### config.mk
export PLATFORM = ihp-sg13g2
export DESIGN_NAME = mem_access_unit
export DESIGN_NICKNAME = d
export VERILOG_FILES = /design/src/rtl/mem_access_unit.sv
export SDC_FILE = /design/constraint.sdc
export NUM_CORES = 1
export LEC_CHECK = 0
export BUFFER_PORTS_ARGS = -buffer_cell sg13g2_buf_2
export CELL_PAD_IN_SITES_DETAIL_PLACEMENT = 0
export CELL_PAD_IN_SITES_GLOBAL_PLACEMENT = 1
export CORE_UTILIZATION = 38
export CTS_CLUSTER_DIAMETER = 50
export DETAILED_ROUTE_END_ITERATION = 12
export HOLD_SLACK_MARGIN = 0.03
export PLACE_DENSITY = 0.85
export RECOVER_POWER = 100
export SLEW_MARGIN = 20
export SYNTH_ARGS = -nofsm -noshare
export SYNTH_HDL_FRONTEND = slang
export SYNTH_SLANG_ARGS = --single-unit
export TNS_END_PERCENT = 100
### constraint.sdc
create_clock -name clk -period 2.33 [get_ports clk]
set_clock_uncertainty 0.2 [all_clocks]
set_input_delay 0.466 -clock clk [delete_from_list [all_inputs] [get_ports clk]]
set_output_delay 0.466 -clock clk [all_outputs]
set_load 0.02 [all_outputs]
### src/rtl/mem_access_unit.sv
// Memory-side load/store unit for a word-wide, single-port, synchronous-read RAM.
// Sub-word stores are done as read-modify-write; loads are lane-extracted and extended.
module mem_access_unit #(
  parameter int ADDR_WIDTH = 10
) (
  input  logic                  clk,
  input  logic                  reset,
  input  logic                  MemReq,
  input  logic                  MemW,
  input  logic [3:0]            ByteEn,
  input  logic [31:0]           Addr,
  input  logic [31:0]           WriteData,
  output logic [31:0]           ReadData,
  output logic                  LoadValid,
  output logic                  Stall,
  output logic                  AlignFault,
  output logic [ADDR_WIDTH-1:0] ram_addr,
  output logic                  ram_we,
  output logic [31:0]           ram_wdata,
  input  logic [31:0]           ram_rdata
);

  // Handshake: the pipeline holds MemReq/MemW/ByteEn/Addr/WriteData stable
  // for every cycle Stall is high; the request is consumed in the first
  // cycle that Stall is low (IDLE for single-cycle ops, DONE otherwise).
  typedef enum logic [1:0] {
    IDLE = 2'd0,
    RD   = 2'd1,
    DONE = 2'd2
  } state_t;

  state_t state;
  state_t state_nxt;

  logic        is_byte;
  logic        is_half;
  logic        misaligned;
  logic [7:0]  rd_byte;
  logic [15:0] rd_half;
  logic [31:0] load_ext;
  logic [31:0] store_merge;
  logic        we_raw;
  logic        fault_set;
  logic        load_cap;
  logic        addr_unused;

  assign addr_unused = ^Addr[31:ADDR_WIDTH+2];
  assign ram_addr    = Addr[ADDR_WIDTH+1:2];

  // Any size code other than byte/halfword behaves as a full word.
  always_comb begin
    is_byte    = (ByteEn[2:0] == 3'b001);
    is_half    = (ByteEn[2:0] == 3'b011);
    misaligned = 1'b0;
    if (is_half)
      misaligned = Addr[0];
    else if (!is_byte)
      misaligned = (Addr[1:0] != 2'b00);
  end

  always_comb begin
    rd_byte = 8'h00;
    case (Addr[1:0])
      2'd0:    rd_byte = ram_rdata[7:0];
      2'd1:    rd_byte = ram_rdata[15:8];
      2'd2:    rd_byte = ram_rdata[23:16];
      default: rd_byte = ram_rdata[31:24];
    endcase
    rd_half = Addr[1] ? ram_rdata[31:16] : ram_rdata[15:0];

    if (is_byte)
      load_ext = {{24{ByteEn[3] & rd_byte[7]}}, rd_byte};
    else if (is_half)
      load_ext = {{16{ByteEn[3] & rd_half[15]}}, rd_half};
    else
      load_ext = ram_rdata;
  end

  // Replace only the addressed lane of the word just read back.
  always_comb begin
    store_merge = ram_rdata;
    if (is_byte) begin
      case (Addr[1:0])
        2'd0:    store_merge[7:0]   = WriteData[7:0];
        2'd1:    store_merge[15:8]  = WriteData[7:0];
        2'd2:    store_merge[23:16] = WriteData[7:0];
        default: store_merge[31:24] = WriteData[7:0];
      endcase
    end else if (is_half) begin
      if (Addr[1])
        store_merge[31:16] = WriteData[15:0];
      else
        store_merge[15:0]  = WriteData[15:0];
    end else begin
      store_merge = WriteData;
    end
  end

  always_comb begin
    state_nxt = state;
    Stall     = 1'b0;
    we_raw    = 1'b0;
    ram_wdata = WriteData;
    fault_set = 1'b0;
    load_cap  = 1'b0;
    case (state)
      IDLE: begin
        if (MemReq) begin
          if (misaligned) begin
            fault_set = 1'b1;
          end else if (MemW && !is_byte && !is_half) begin
            we_raw = 1'b1;
          end else begin
            Stall     = 1'b1;
            state_nxt = RD;
          end
        end
      end
      RD: begin
        Stall     = 1'b1;
        state_nxt = DONE;
        if (MemW) begin
          we_raw    = 1'b1;
          ram_wdata = store_merge;
        end else begin
          load_cap = 1'b1;
        end
      end
      DONE: begin
        // Inputs still show the finished request; it must not be reissued.
        state_nxt = IDLE;
      end
      default: begin
        state_nxt = IDLE;
      end
    endcase
  end

  // Reset gates the strobe combinationally so an abandoned RMW never writes.
  assign ram_we = we_raw & reset;

  always_ff @(posedge clk) begin
    if (!reset) begin
      state      <= IDLE;
      ReadData   <= 32'h0;
      LoadValid  <= 1'b0;
      AlignFault <= 1'b0;
    end else begin
      state      <= state_nxt;
      AlignFault <= fault_set;
      LoadValid  <= (fault_set & ~MemW) | load_cap;
      if (fault_set && !MemW)
        ReadData <= 32'h0;
      else if (load_cap)
        ReadData <= load_ext;
    end
  end

endmodule

## Yosys cells after proc, flatten, opt, wreduce, memory -nomap -nowiden

Cells that the tools add are included.

- Logic and storage cells: 65
- Output and inout port bits: 78
- Register bits: 36

- Bitwise gates (word level): 7
- Reductions and logical operators: 12
- Equality and inequality tests: 8
- Muxes and demuxes: 34

Operators by type and width:

| operator | number |
|---|---|
| two-way mux 32 bit | 6 |
| two-way mux 16 bit | 3 |
| two-way mux 8 bit | 4 |
| case mux 8 bit (3 select lines) | 1 |
| two-way mux 1 bit | 14 |
| two-way mux 2 bit | 3 |
| != test 2 bit (second input constant) | 3 |
| bitwise AND 1 bit | 4 |
| equality test 2 x 1 -> 1 bit (second input constant) | 2 |
| logical NOT 2 bit | 2 |
| case mux 1 bit (2 select lines) | 2 |
| case mux 2 bit (2 select lines) | 1 |
| equality test 3 x 1 -> 1 bit (second input constant) | 1 |
| equality test 3 x 2 -> 1 bit (second input constant) | 1 |
| logical AND 1 bit | 3 |
| logical NOT 1 bit | 3 |
| AND reduction 3 bit | 1 |
| OR reduction 3 bit | 1 |
| equality test 2 bit (second input constant) | 1 |
| NOT 1 bit | 2 |
| nonzero test 2 bit | 1 |
| OR reduction 2 bit | 1 |
| bitwise OR 1 bit | 1 |

## Longest topological paths before layout

Gate-level depths: netlist of run 1.

- Depth in word-level cells: 9
- Gate-level depth with buffers: 8
- Gate-level depth less buffers: 4

## Worst setup path after synthesis of run 1

OpenSTA, ideal clock, no wires.

- Kind: in2out
- From: in ByteEn[0]
- To: out ram_wdata[0]
- Buffers on the path: 3
- Data arrival time: 1.239 ns
- Cell stages on the path: 7
- Setup slack: 0.425 ns
- Cells stage by stage: nor2b_1 buf_2 nand3_1 buf_1 a21oi_1 buf_2 mux2_1

- Word-level cells in the longest chain between the ends: 5
- Elaborated cells on any way between the ends: 6
- Classes of those cells: eq/ne (2); mux (4)

Ends and longest elaborated chain:

| element | line | text |
|---|---|---|
| from (decl) | 10 | `input logic [3:0] ByteEn,` |
| equality test 3 x 2 -> 1 bit | 53 | `is_half = (ByteEn[2:0] == 3'b011);` |
| two-way mux 32 bit | 89 | `end else if (is_half) begin` |
| two-way mux 32 bit * | 82 | `if (is_byte) begin` |
| two-way mux 32 bit * | 122 | `if (MemW) begin` |
| two-way mux 32 bit * | 106 | `case (state)` |
| to (decl) | 19 | `output logic [31:0] ram_wdata,` |

Every way passes the cells marked *; elsewhere a longest branch is shown, timed or not.

## Final worst setup path of run 1

- From: in ByteEn[1]
- To: out ram_wdata[20]

Same word-level chain as after synthesis.

==> impl_metrics.tcl, run 1 <==
set metrics [dict create \
    cts-buffers-inserted 9 \
    gr-total-overflow 0 \
    reg2regPathDepth 6 \
    clock-sinks 36 \
    flow.area_growth_from_synthesis_pct 24.2 \
    number_of_cells_in_the_design_after_placement 600 \
    post_cts_resized 0 \
    finish.instance_area_um2 7130 \
    finalCoreUtilization_pct 48.1 \
    wl_per_cell_um 29.1 \
    max-cap-violations 0 \
    placeable_core_region_um2 14800 \
    placement.cell_area_um2 7110 \
    total_via_count_after_detailed_routing 3745 \
    first_pass_grt_wire_length_um 26200 \
    port_buffers 141 \
    drc_errors 0 \
    number_of_setup_violations_in_the_final_report 0 \
    cts-root-buf "sg13g2_buf_4" \
    static_leak_nw 492 \
    floorplan.tapcells 0 \
    dp_slack_ps 163 \
    clockBufferDepth 2 \
    outcome "complete, no violations" \
    die_height_um 158 \
    min_path_type "flip-flop to flip-flop" \
    drive_above_1_share_pct 14.5 \
    slew-limit-headroom_pct 83.3 \
    dominantRegCellSynth "sg13g2_dfrbpq_1" \
    yosys_reg_bits 36 \
    fin_crit_sh_pct 93.7 \
    post_cts_hold_buffer_count 0 \
    yosys.cell_types.count 29 \
    ys_seq_area_share_pct 30.7 \
    post-cts-setup-buffers 0 \
    clockPowerShare_pct 21.2 \
    place.detailed.hpwl_um 14900 \
    postLayoutSetupSlackWorst_ps 146 \
    wl_um 17900 \
    std_cell_rows 32 \
    unrepaired_setup_endpoints_after_global_routing "no" \
    dieArea_um2 24900 \
    cellInternalPower_mw 1.11 \
    hold_viol_final 0 \
    finalPower_mw 1.46 \
    worst-setup-path-type "primary input to output port" \
    synth-warning-count 1 \
    synthDominantCellAreaShare_pct 30.7 \
    grt_start_max_net_pins 9 \
    seq_power_share_pct 58.5 \
    io_pins 182 \
    synth_top_cells_by_area "sg13g2_dfrbpq_1 (31%), sg13g2_mux2_1 (8.5%), sg13g2_a221oi_1 (8.3%), sg13g2_a21oi_1 (6.8%), sg13g2_o21ai_1 (6.5%)" \
    syn_area_um2 5740 \
    grt_antenna_before_repair 0 \
    critical_path.endpoint_type "output port" \
    required_time_at_the_worst_slack_endpoint_ps 1660 \
    synth.avg_cell_area_um2 13.5 \
    drv_fanout 0 \
    cts_tree "built" \
    startpoint_type "primary input" \
    totalNegativeSetupSlack_ps 0 \
    max_slew.worst_pin.slew_ps 418 \
    r2r_end "ReadData[4]" \
    finalMaxSlewViolations 0 \
    power.density_cell_area_nw_per_um2 204 \
    worst_setup_hold_path_clk_slew_ps 40 \
    timing.rr.start "state[0]" \
    time_the_final_worst_path_needs_with_i_o_delays_and_setup_ps 2180 \
    vias_in_the_first_global_route 3624 \
    ir_worst_vdd_mv 4.30 \
    fmax_ghz 0.458 \
    regToRegSetupSlack_ps 700 \
    ant_nets 0 \
    fin_worst_hold_slack_ps 106 \
    power_switching_uw 344 \
    cp_max_fo 8 \
    netlist_instances 425 \
    initial_utilization_pct 38.8 \
    htree_levels 3 \
    grt_use_total_pct 9.52 \
    fin_nets 715 \
    via_per_inst 6.11 \
    layout_common_cells "sg13g2_buf_1 (117), sg13g2_buf_2 (80), sg13g2_inv_1 (48)" \
    timing.hold.worst_path_depth 2 \
    diodes 0 \
    detail_route.iter0.violations 404 \
    hold_path_end "ReadData[16]" \
    layout.cells.most_common "sg13g2_buf_1" \
    power_switching_share_pct 23.6 \
    crit_arrival_ps 1520 \
    detailedRoute.firstPassIterationCount 5 \
    clk_latency_worst_skew_pair_ps 230 \
    die_w_um 158 \
    hold_startpoint "ReadData[16]" \
    filler_cell_count_in_the_final_layout 997 \
    routabilityCongestion 0.580 \
    setup.worst_path.start "ByteEn[1]" \
    instances_no_fill 613 \
    combinational_power_share_pct 20.3 \
    synth_largest_area_cell "sg13g2_dfrbpq_1" \
]
==> state kept, by name (all words and copies together) (netlist names) <==
name / count
state: 2
ReadData: 32
LoadValid: 1
AlignFault: 1
==> synth_stat cells (7+ instances only) <==
library cell / number
sg13g2_nand2b_1: 28
sg13g2_buf_2: 13
sg13g2_buf_1: 29
sg13g2_nand2_1: 28
sg13g2_mux2_1: 27
sg13g2_nor2_1: 11
sg13g2_nor4_1: 7
sg13g2_buf_4: 11
sg13g2_a21oi_1: 43
sg13g2_dfrbpq_1: 36
sg13g2_nand3b_1: 16
sg13g2_o21ai_1: 41
sg13g2_or4_1: 7
sg13g2_nor3_1: 8
sg13g2_inv_1: 44
sg13g2_a221oi_1: 33
sg13g2_a22oi_1: 16
==> power groups by stage <==
stage          clock (mW)  combinational, mW  sequential, mW
3_5_place_dp            0              0.301           0.864
3_3_place_gp            0              0.296           0.863
2_1_floorplan           0              0.182           0.869
4_1_cts             0.315              0.302           0.853
5_1_grt             0.345              0.324           0.852
6_report            0.308              0.297           0.853
==> critical path, stage by stage <==
cell	delay, ps
sg13g2_buf_2	100
sg13g2_nand2b_1	120
sg13g2_nand2_1	360
sg13g2_mux2_1	230
sg13g2_mux2_1	120
sg13g2_buf_1	120
==> routing by layer <==
metal | vias to the layer above | wire length [um] | track usage [%]
Metal5 | - | 13 | 0
Metal3 | 152 | 7050 | 13.5
Metal4 | 3 | 1080 | 0.276
Metal1 | 1866 | - | -
Metal2 | 1724 | 9710 | 25.8
==> how the worst max path moves through the flow <==
stage / endpoint / slack, ps
4_1_cts: ram_wdata[20] / 160
5_1_grt: ram_wdata[28] / 40
3_3_place_gp: ram_wdata[23] / 200
6_report: ram_wdata[20] / 150
2_1_floorplan: ram_wdata[0] / 430
3_5_place_dp: ram_wdata[20] / 160
==> layout make-up <==
type / instances / area (um^2) / area share [%]
Clock inverter: 4 / 21.8 / 0.305
Tie cell: 36 / 261 / 3.67
Multi-Input combinational cell: 287 / 3140 / 44.0
Inverter: 44 / 240 / 3.36
Timing Repair Buffer: 197 / 1570 / 22.1
Sequential cell: 36 / 1760 / 24.7
Clock buffer: 9 / 131 / 1.83
==> cells by family (layout without fill, tap and decap cells) <==
group,count (synthesis),in the layout,synth area share (%)
other,1,36,0.126
buffers and inverters,101,254,14.3
flip-flops,36,36,30.7
multiplexers,28,28,9.20
AO/OA/AOI/OAI,135,135,25.1
AND/OR/NAND/NOR,124,124,20.5
No activity file was read; power rests on OpenSTA's default activity.
==> run 2, diff against run 1 <==
--- a/config.mk
+++ b/config.mk
@@ -8,11 +8,12 @@
 export BUFFER_PORTS_ARGS = -buffer_cell sg13g2_buf_2
 export CELL_PAD_IN_SITES_DETAIL_PLACEMENT = 0
 export CELL_PAD_IN_SITES_GLOBAL_PLACEMENT = 1
-export CORE_UTILIZATION = 38
+export CORE_ASPECT_RATIO = 0.9
+export CORE_UTILIZATION = 30
 export CTS_CLUSTER_DIAMETER = 50
 export DETAILED_ROUTE_END_ITERATION = 12
 export HOLD_SLACK_MARGIN = 0.03
-export PLACE_DENSITY = 0.85
+export PLACE_DENSITY = 0.69
 export RECOVER_POWER = 100
 export SLEW_MARGIN = 20
 export SYNTH_ARGS = -nofsm -noshare
==> run 2 against run 1 <==
- power up 12%
- via count down 4.0%
- sequential share of layout area down 0.24 points
- routed wire length up 3.2%
- register-to-register slack better by 60 ps
==> impl_metrics.tcl, run 2 (synthesis results as in run 1) <==
set metrics [dict create \
    outcome "complete, no violations" \
    total_via_count_after_detailed_routing 3594 \
    worst-setup-path-type "primary input to output port" \
    register_ranked_first_by_flip_flop_count "ReadData" \
    via_per_inst 5.87 \
    max-cap-violations 0 \
    cts-buffers-inserted 9 \
    slew-limit-headroom_pct 83.6 \
    grt_use_total_pct 8.16 \
    unrepaired_setup_endpoints_after_global_routing "no" \
    dp_slack_ps 173 \
    clock-sinks 36 \
    gr-total-overflow 0 \
    detail_route.iter0.violations 160 \
    grt_start_max_net_pins 9 \
    flow.area_growth_from_synthesis_pct 25.5 \
    std_cell_rows 34 \
    min_path_type "flip-flop to flip-flop" \
    fin_crit_sh_pct 94.1 \
    ant_nets 0 \
    time_the_final_worst_path_needs_with_i_o_delays_and_setup_ps 2190 \
    detailedRoute.firstPassIterationCount 4 \
    required_time_at_the_worst_slack_endpoint_ps 1660 \
    floorplan.tapcells 0 \
    drc_errors 0 \
    postLayoutSetupSlackWorst_ps 136 \
    cp_max_fo 8 \
    layout_common_cells "sg13g2_buf_1 (121), sg13g2_buf_2 (75), sg13g2_inv_1 (48)" \
    routabilityCongestion 0.545 \
    diodes 0 \
    initial_utilization_pct 30.7 \
    startpoint_type "primary input" \
    port_buffers 141 \
    finalPower_mw 1.63 \
    vias_in_the_first_global_route 3747 \
    number_of_setup_violations_in_the_final_report 0 \
    max_slew.worst_pin.slew_ps 412 \
    static_leak_nw 730 \
    drive_above_1_share_pct 13.9 \
    filler_cell_count_in_the_final_layout 1300 \
    post_cts_resized 0 \
    worst_setup_hold_path_clk_slew_ps 30 \
    totalNegativeSetupSlack_ps 0 \
    reg.largest.list "ReadData x32, state x2" \
    grt_antenna_before_repair 0 \
    drv_fanout 0 \
    fin_nets 714 \
    instances_no_fill 612 \
    fmax_ghz 0.456 \
    number_of_flip_flops_under_the_largest_register_name 32 \
    power.density_cell_area_nw_per_um2 226 \
    crit_arrival_ps 1530 \
    dieArea_um2 30100 \
    number_of_cells_in_the_design_after_placement 599 \
    clk_latency_worst_skew_pair_ps 170 \
    first_pass_grt_wire_length_um 27400 \
    cts-root-buf "sg13g2_buf_8" \
    post_cts_hold_buffer_count 0 \
    die_w_um 181 \
    ir_worst_vdd_mv 4.49 \
    die_height_um 166 \
    hold_viol_final 0 \
    post-cts-setup-buffers 0 \
    finalMaxSlewViolations 0 \
    placeable_core_region_um2 18700 \
    place.detailed.hpwl_um 15600 \
    io_pins 182 \
    htree_levels 3 \
    clockBufferDepth 2 \
    critical_path.endpoint_type "output port" \
    cts_tree "built" \
    wl_per_cell_um 30.1 \
    wl_um 18400 \
    layout.cells.most_common "sg13g2_buf_1" \
]
-- run 2: layout make-up --
type	instances	area, um^2	area share (%)
Multi-Input combinational cell	287	3140	43.6
Sequential cell	36	1760	24.5
Timing Repair Buffer	196	1560	21.6
Tie cell	36	261	3.63
Inverter	44	240	3.33
Clock buffer	9	212	2.95
Clock inverter	4	21.8	0.302
-- run 2: final timing paths --
| kind | start | to | slack [ps] | cells after the start |
|---|---|---|---|---|
| max | ByteEn[1] | ram_wdata[23] | 140 | 7 |
| min | ReadData[7] | ReadData[7] | 100 | 2 |
| max reg2reg | state[0] | ReadData[17] | 760 | 6 |
| min reg2reg | ReadData[7] | ReadData[7] | 100 | 2 |
-- run 2: layer usage --
metal,GRT usage [%],wire (um)
Metal5,0,0
Metal4,0.0446,238
Metal3,12.9,8210
Metal2,20.6,9980
-- run 2: critical path, cell delays in order --
cell             delay (ps)
sg13g2_buf_1            100
sg13g2_nand2b_1         230
sg13g2_nand2_1           80
sg13g2_buf_2            200
sg13g2_mux2_1           210
sg13g2_mux2_1           120
sg13g2_buf_1            120
-- run 2: power breakdown --
part / internal [mW] / switching, mW
Clock: 0.289 / 0.184
Combinational: 0.116 / 0.181
Sequential: 0.853 / 0.00381
-- run 2: stage by stage --
step           cell area, um^2  util, %  hold slack, ps
3_3_place_gp              7100     38.0            90.8
2_1_floorplan             5990        -             136
3_5_place_dp              7100     38.0            96.1
4_1_cts                   7330     39.2             106
6_report                  7200     38.5             101
5_1_grt                   7200     38.5             123
==> run 3, diff against run 2 <==
--- a/config.mk
+++ b/config.mk
@@ -15,6 +15,7 @@
 export HOLD_SLACK_MARGIN = 0.03
 export PLACE_DENSITY = 0.69
 export RECOVER_POWER = 100
+export REMOVE_ABC_BUFFERS = 1
 export SLEW_MARGIN = 20
 export SYNTH_ARGS = -nofsm -noshare
 export SYNTH_HDL_FRONTEND = slang
==> run 3 against run 2 <==
- count of clock-buffer cells in the layout stayed put
- critical path depth stayed put
- power hardly changed
- sequential power hardly changed
- hold slack better by 1.9 ps
- design area is 0.98% higher
- via count is 3.3% higher
- core utilization is 0.38 points higher
- fmax hardly changed
- global-route usage is 0.078 points higher
- non-clock buffer count is 10 higher
- final cell count is 1.6% higher
==> impl_metrics.tcl, run 3 (synthesis results as in run 1) <==
set metrics [dict create \
    fin_worst_hold_slack_ps 103 \
    dieArea_um2 30100 \
    layout_common_cells "sg13g2_buf_1 (129), sg13g2_buf_2 (77), sg13g2_inv_1 (48)" \
    cts_tree "built" \
    clk_latency_worst_skew_pair_ps 170 \
    cp_slowest_stage_delay_ps 240 \
    fmax_ghz 0.456 \
    htree_levels 3 \
    post_cts_hold_buffer_count 0 \
    wl_um 18700 \
    ant_nets 0 \
    seq_power_share_pct 52.6 \
    post-cts-setup-buffers 0 \
    via_per_inst 5.97 \
    max_slew.worst_pin.slew_ps 539 \
    timing.rr.start "state[0]" \
    slew-limit-headroom_pct 78.5 \
    cellInternalPower_mw 1.26 \
    setup.worst_path.start "ByteEn[1]" \
    min_path_type "flip-flop to flip-flop" \
    worst_path_max_delay_cell "sg13g2_nand2b_1" \
    number_of_flip_flops_under_the_largest_register_name 32 \
    gr-total-overflow 0 \
    time_the_final_worst_path_needs_with_i_o_delays_and_setup_ps 2190 \
    fin_nets 724 \
    required_time_at_the_worst_slack_endpoint_ps 1660 \
    critical_path.endpoint_type "output port" \
    power_switching_uw 367 \
    routabilityCongestion 0.565 \
    clockPowerShare_pct 29.1 \
    drive_above_1_share_pct 13.8 \
    fin_crit_sh_pct 94.2 \
    power.density_cell_area_nw_per_um2 224 \
    static_leak_nw 727 \
    initial_utilization_pct 30.7 \
    drv_fanout 0 \
    hold_path_end "ReadData[21]" \
    detail_route.iter0.violations 219 \
    cts-root-buf "sg13g2_buf_8" \
    max-cap-violations 0 \
    cp_max_fo 8 \
    startpoint_type "primary input" \
    regToRegSetupSlack_ps 540 \
    outcome "complete, no violations" \
    io_pins 182 \
    clock-sinks 36 \
    grt_start_max_net_pins 9 \
    post_cts_resized 0 \
    reg2regPathDepth 5 \
    reg.largest.list "ReadData x32, state x2" \
    worst-setup-path-type "primary input to output port" \
    placeable_core_region_um2 18700 \
    unrepaired_setup_endpoints_after_global_routing "no" \
    number_of_setup_violations_in_the_final_report 0 \
    hold_viol_final 0 \
    ir_worst_vdd_mv 2.73 \
    vias_in_the_first_global_route 3874 \
    port_buffers 141 \
    drc_errors 0 \
    wl_per_cell_um 30.0 \
    finalMaxSlewViolations 0 \
    place.detailed.hpwl_um 15300 \
    r2r_end "ReadData[9]" \
    floorplan.tapcells 0 \
    std_cell_rows 34 \
    worst_setup_hold_path_clk_slew_ps 30 \
    timing.critical_path.cells "buf_2, nand2b_1, nand2_1, buf_2, mux2_1, mux2_1, buf_1" \
    total_via_count_after_detailed_routing 3712 \
    detailedRoute.firstPassIterationCount 4 \
    diodes 0 \
    crit_arrival_ps 1530 \
    register_ranked_first_by_flip_flop_count "ReadData" \
    critical_path.n_buffers_inverters 3 \
    grt_use_total_pct 8.23 \
    flow.area_growth_from_synthesis_pct 26.7 \
    clockBufferDepth 2 \
    grt_antenna_before_repair 0 \
    combinational_power_share_pct 18.3 \
    finalPower_mw 1.63 \
    layout.cells.most_common "sg13g2_buf_1" \
    first_pass_grt_wire_length_um 27700 \
    die_w_um 181 \
    die_height_um 166 \
    timing.hold.worst_path_depth 2 \
    power_switching_share_pct 22.6 \
    cts-buffers-inserted 9 \
    hold_startpoint "ReadData[21]" \
    critical-path-top-delay-family "buffers and inverters" \
]
[run 3: layout make-up]
type	instances	area, um^2
repair buffers	206	1630
inverters	44	240
clock inverters	4	21.8
multi-input cells	287	3140
tie cells	36	261
flip-flops and latches	36	1760
clock buffers	9	212
fillers	1292	11400
[run 3: power groups by stage]
stage	clock [mW]	sequential, mW	combinational (mW)
global route	0.518	0.856	0.327
floorplan	0	0.869	0.138
global placement	0	0.863	0.302
detailed placement	0	0.864	0.305
finish	0.473	0.856	0.297
CTS	0.487	0.856	0.306
[run 3: layer usage]
layer / vias up / wire, um / GRT usage (%)
Metal2: 1747 / 8750 / 18.5
Metal1: 1889 / - / -
Metal3: 76 / 9410 / 14.7
Metal5: - / 0 / 0
Metal4: 0 / 498 / 0.0297
[run 3: how the worst max path moves through the flow]
stage,endpoint,slack (ps),depth (start not counted)
after floorplan,ram_wdata[0],-1060,4
after global placement,ReadData[28],110,8
after detailed placement,ram_wdata[18],140,7
after CTS,ram_wdata[18],140,7
after global routing,ram_wdata[11],30,8
final,ram_wdata[18],140,7
[run 3: worst reg2reg max path, delay by kind of cell (launching register included)]
| family | cells | stage delay, ps |
|---|---|---|
| DFF | 1 | 180 |
| AOI/OAI and AO/OA | 2 | 620 |
| and+or+nand+nor | 2 | 450 |
| buffers and inverters | 1 | 180 |
[run 3: through the flow]
stage | utilization [%] | instances | area (um^2) | setup TNS [ps] | worst slack, ps
after detailed placement | 38.3 | 609 | 7170 | 0 | 140
after CTS | 39.6 | 622 | 7400 | 0 | 137
after global routing | 38.9 | 622 | 7270 | 0 | 29.3
after global placement | 38.3 | 609 | 7170 | 0 | 107
after floorplan | - | 403 | 5410 | -25960 | -1060
final | 38.9 | 622 | 7270 | 0 | 136
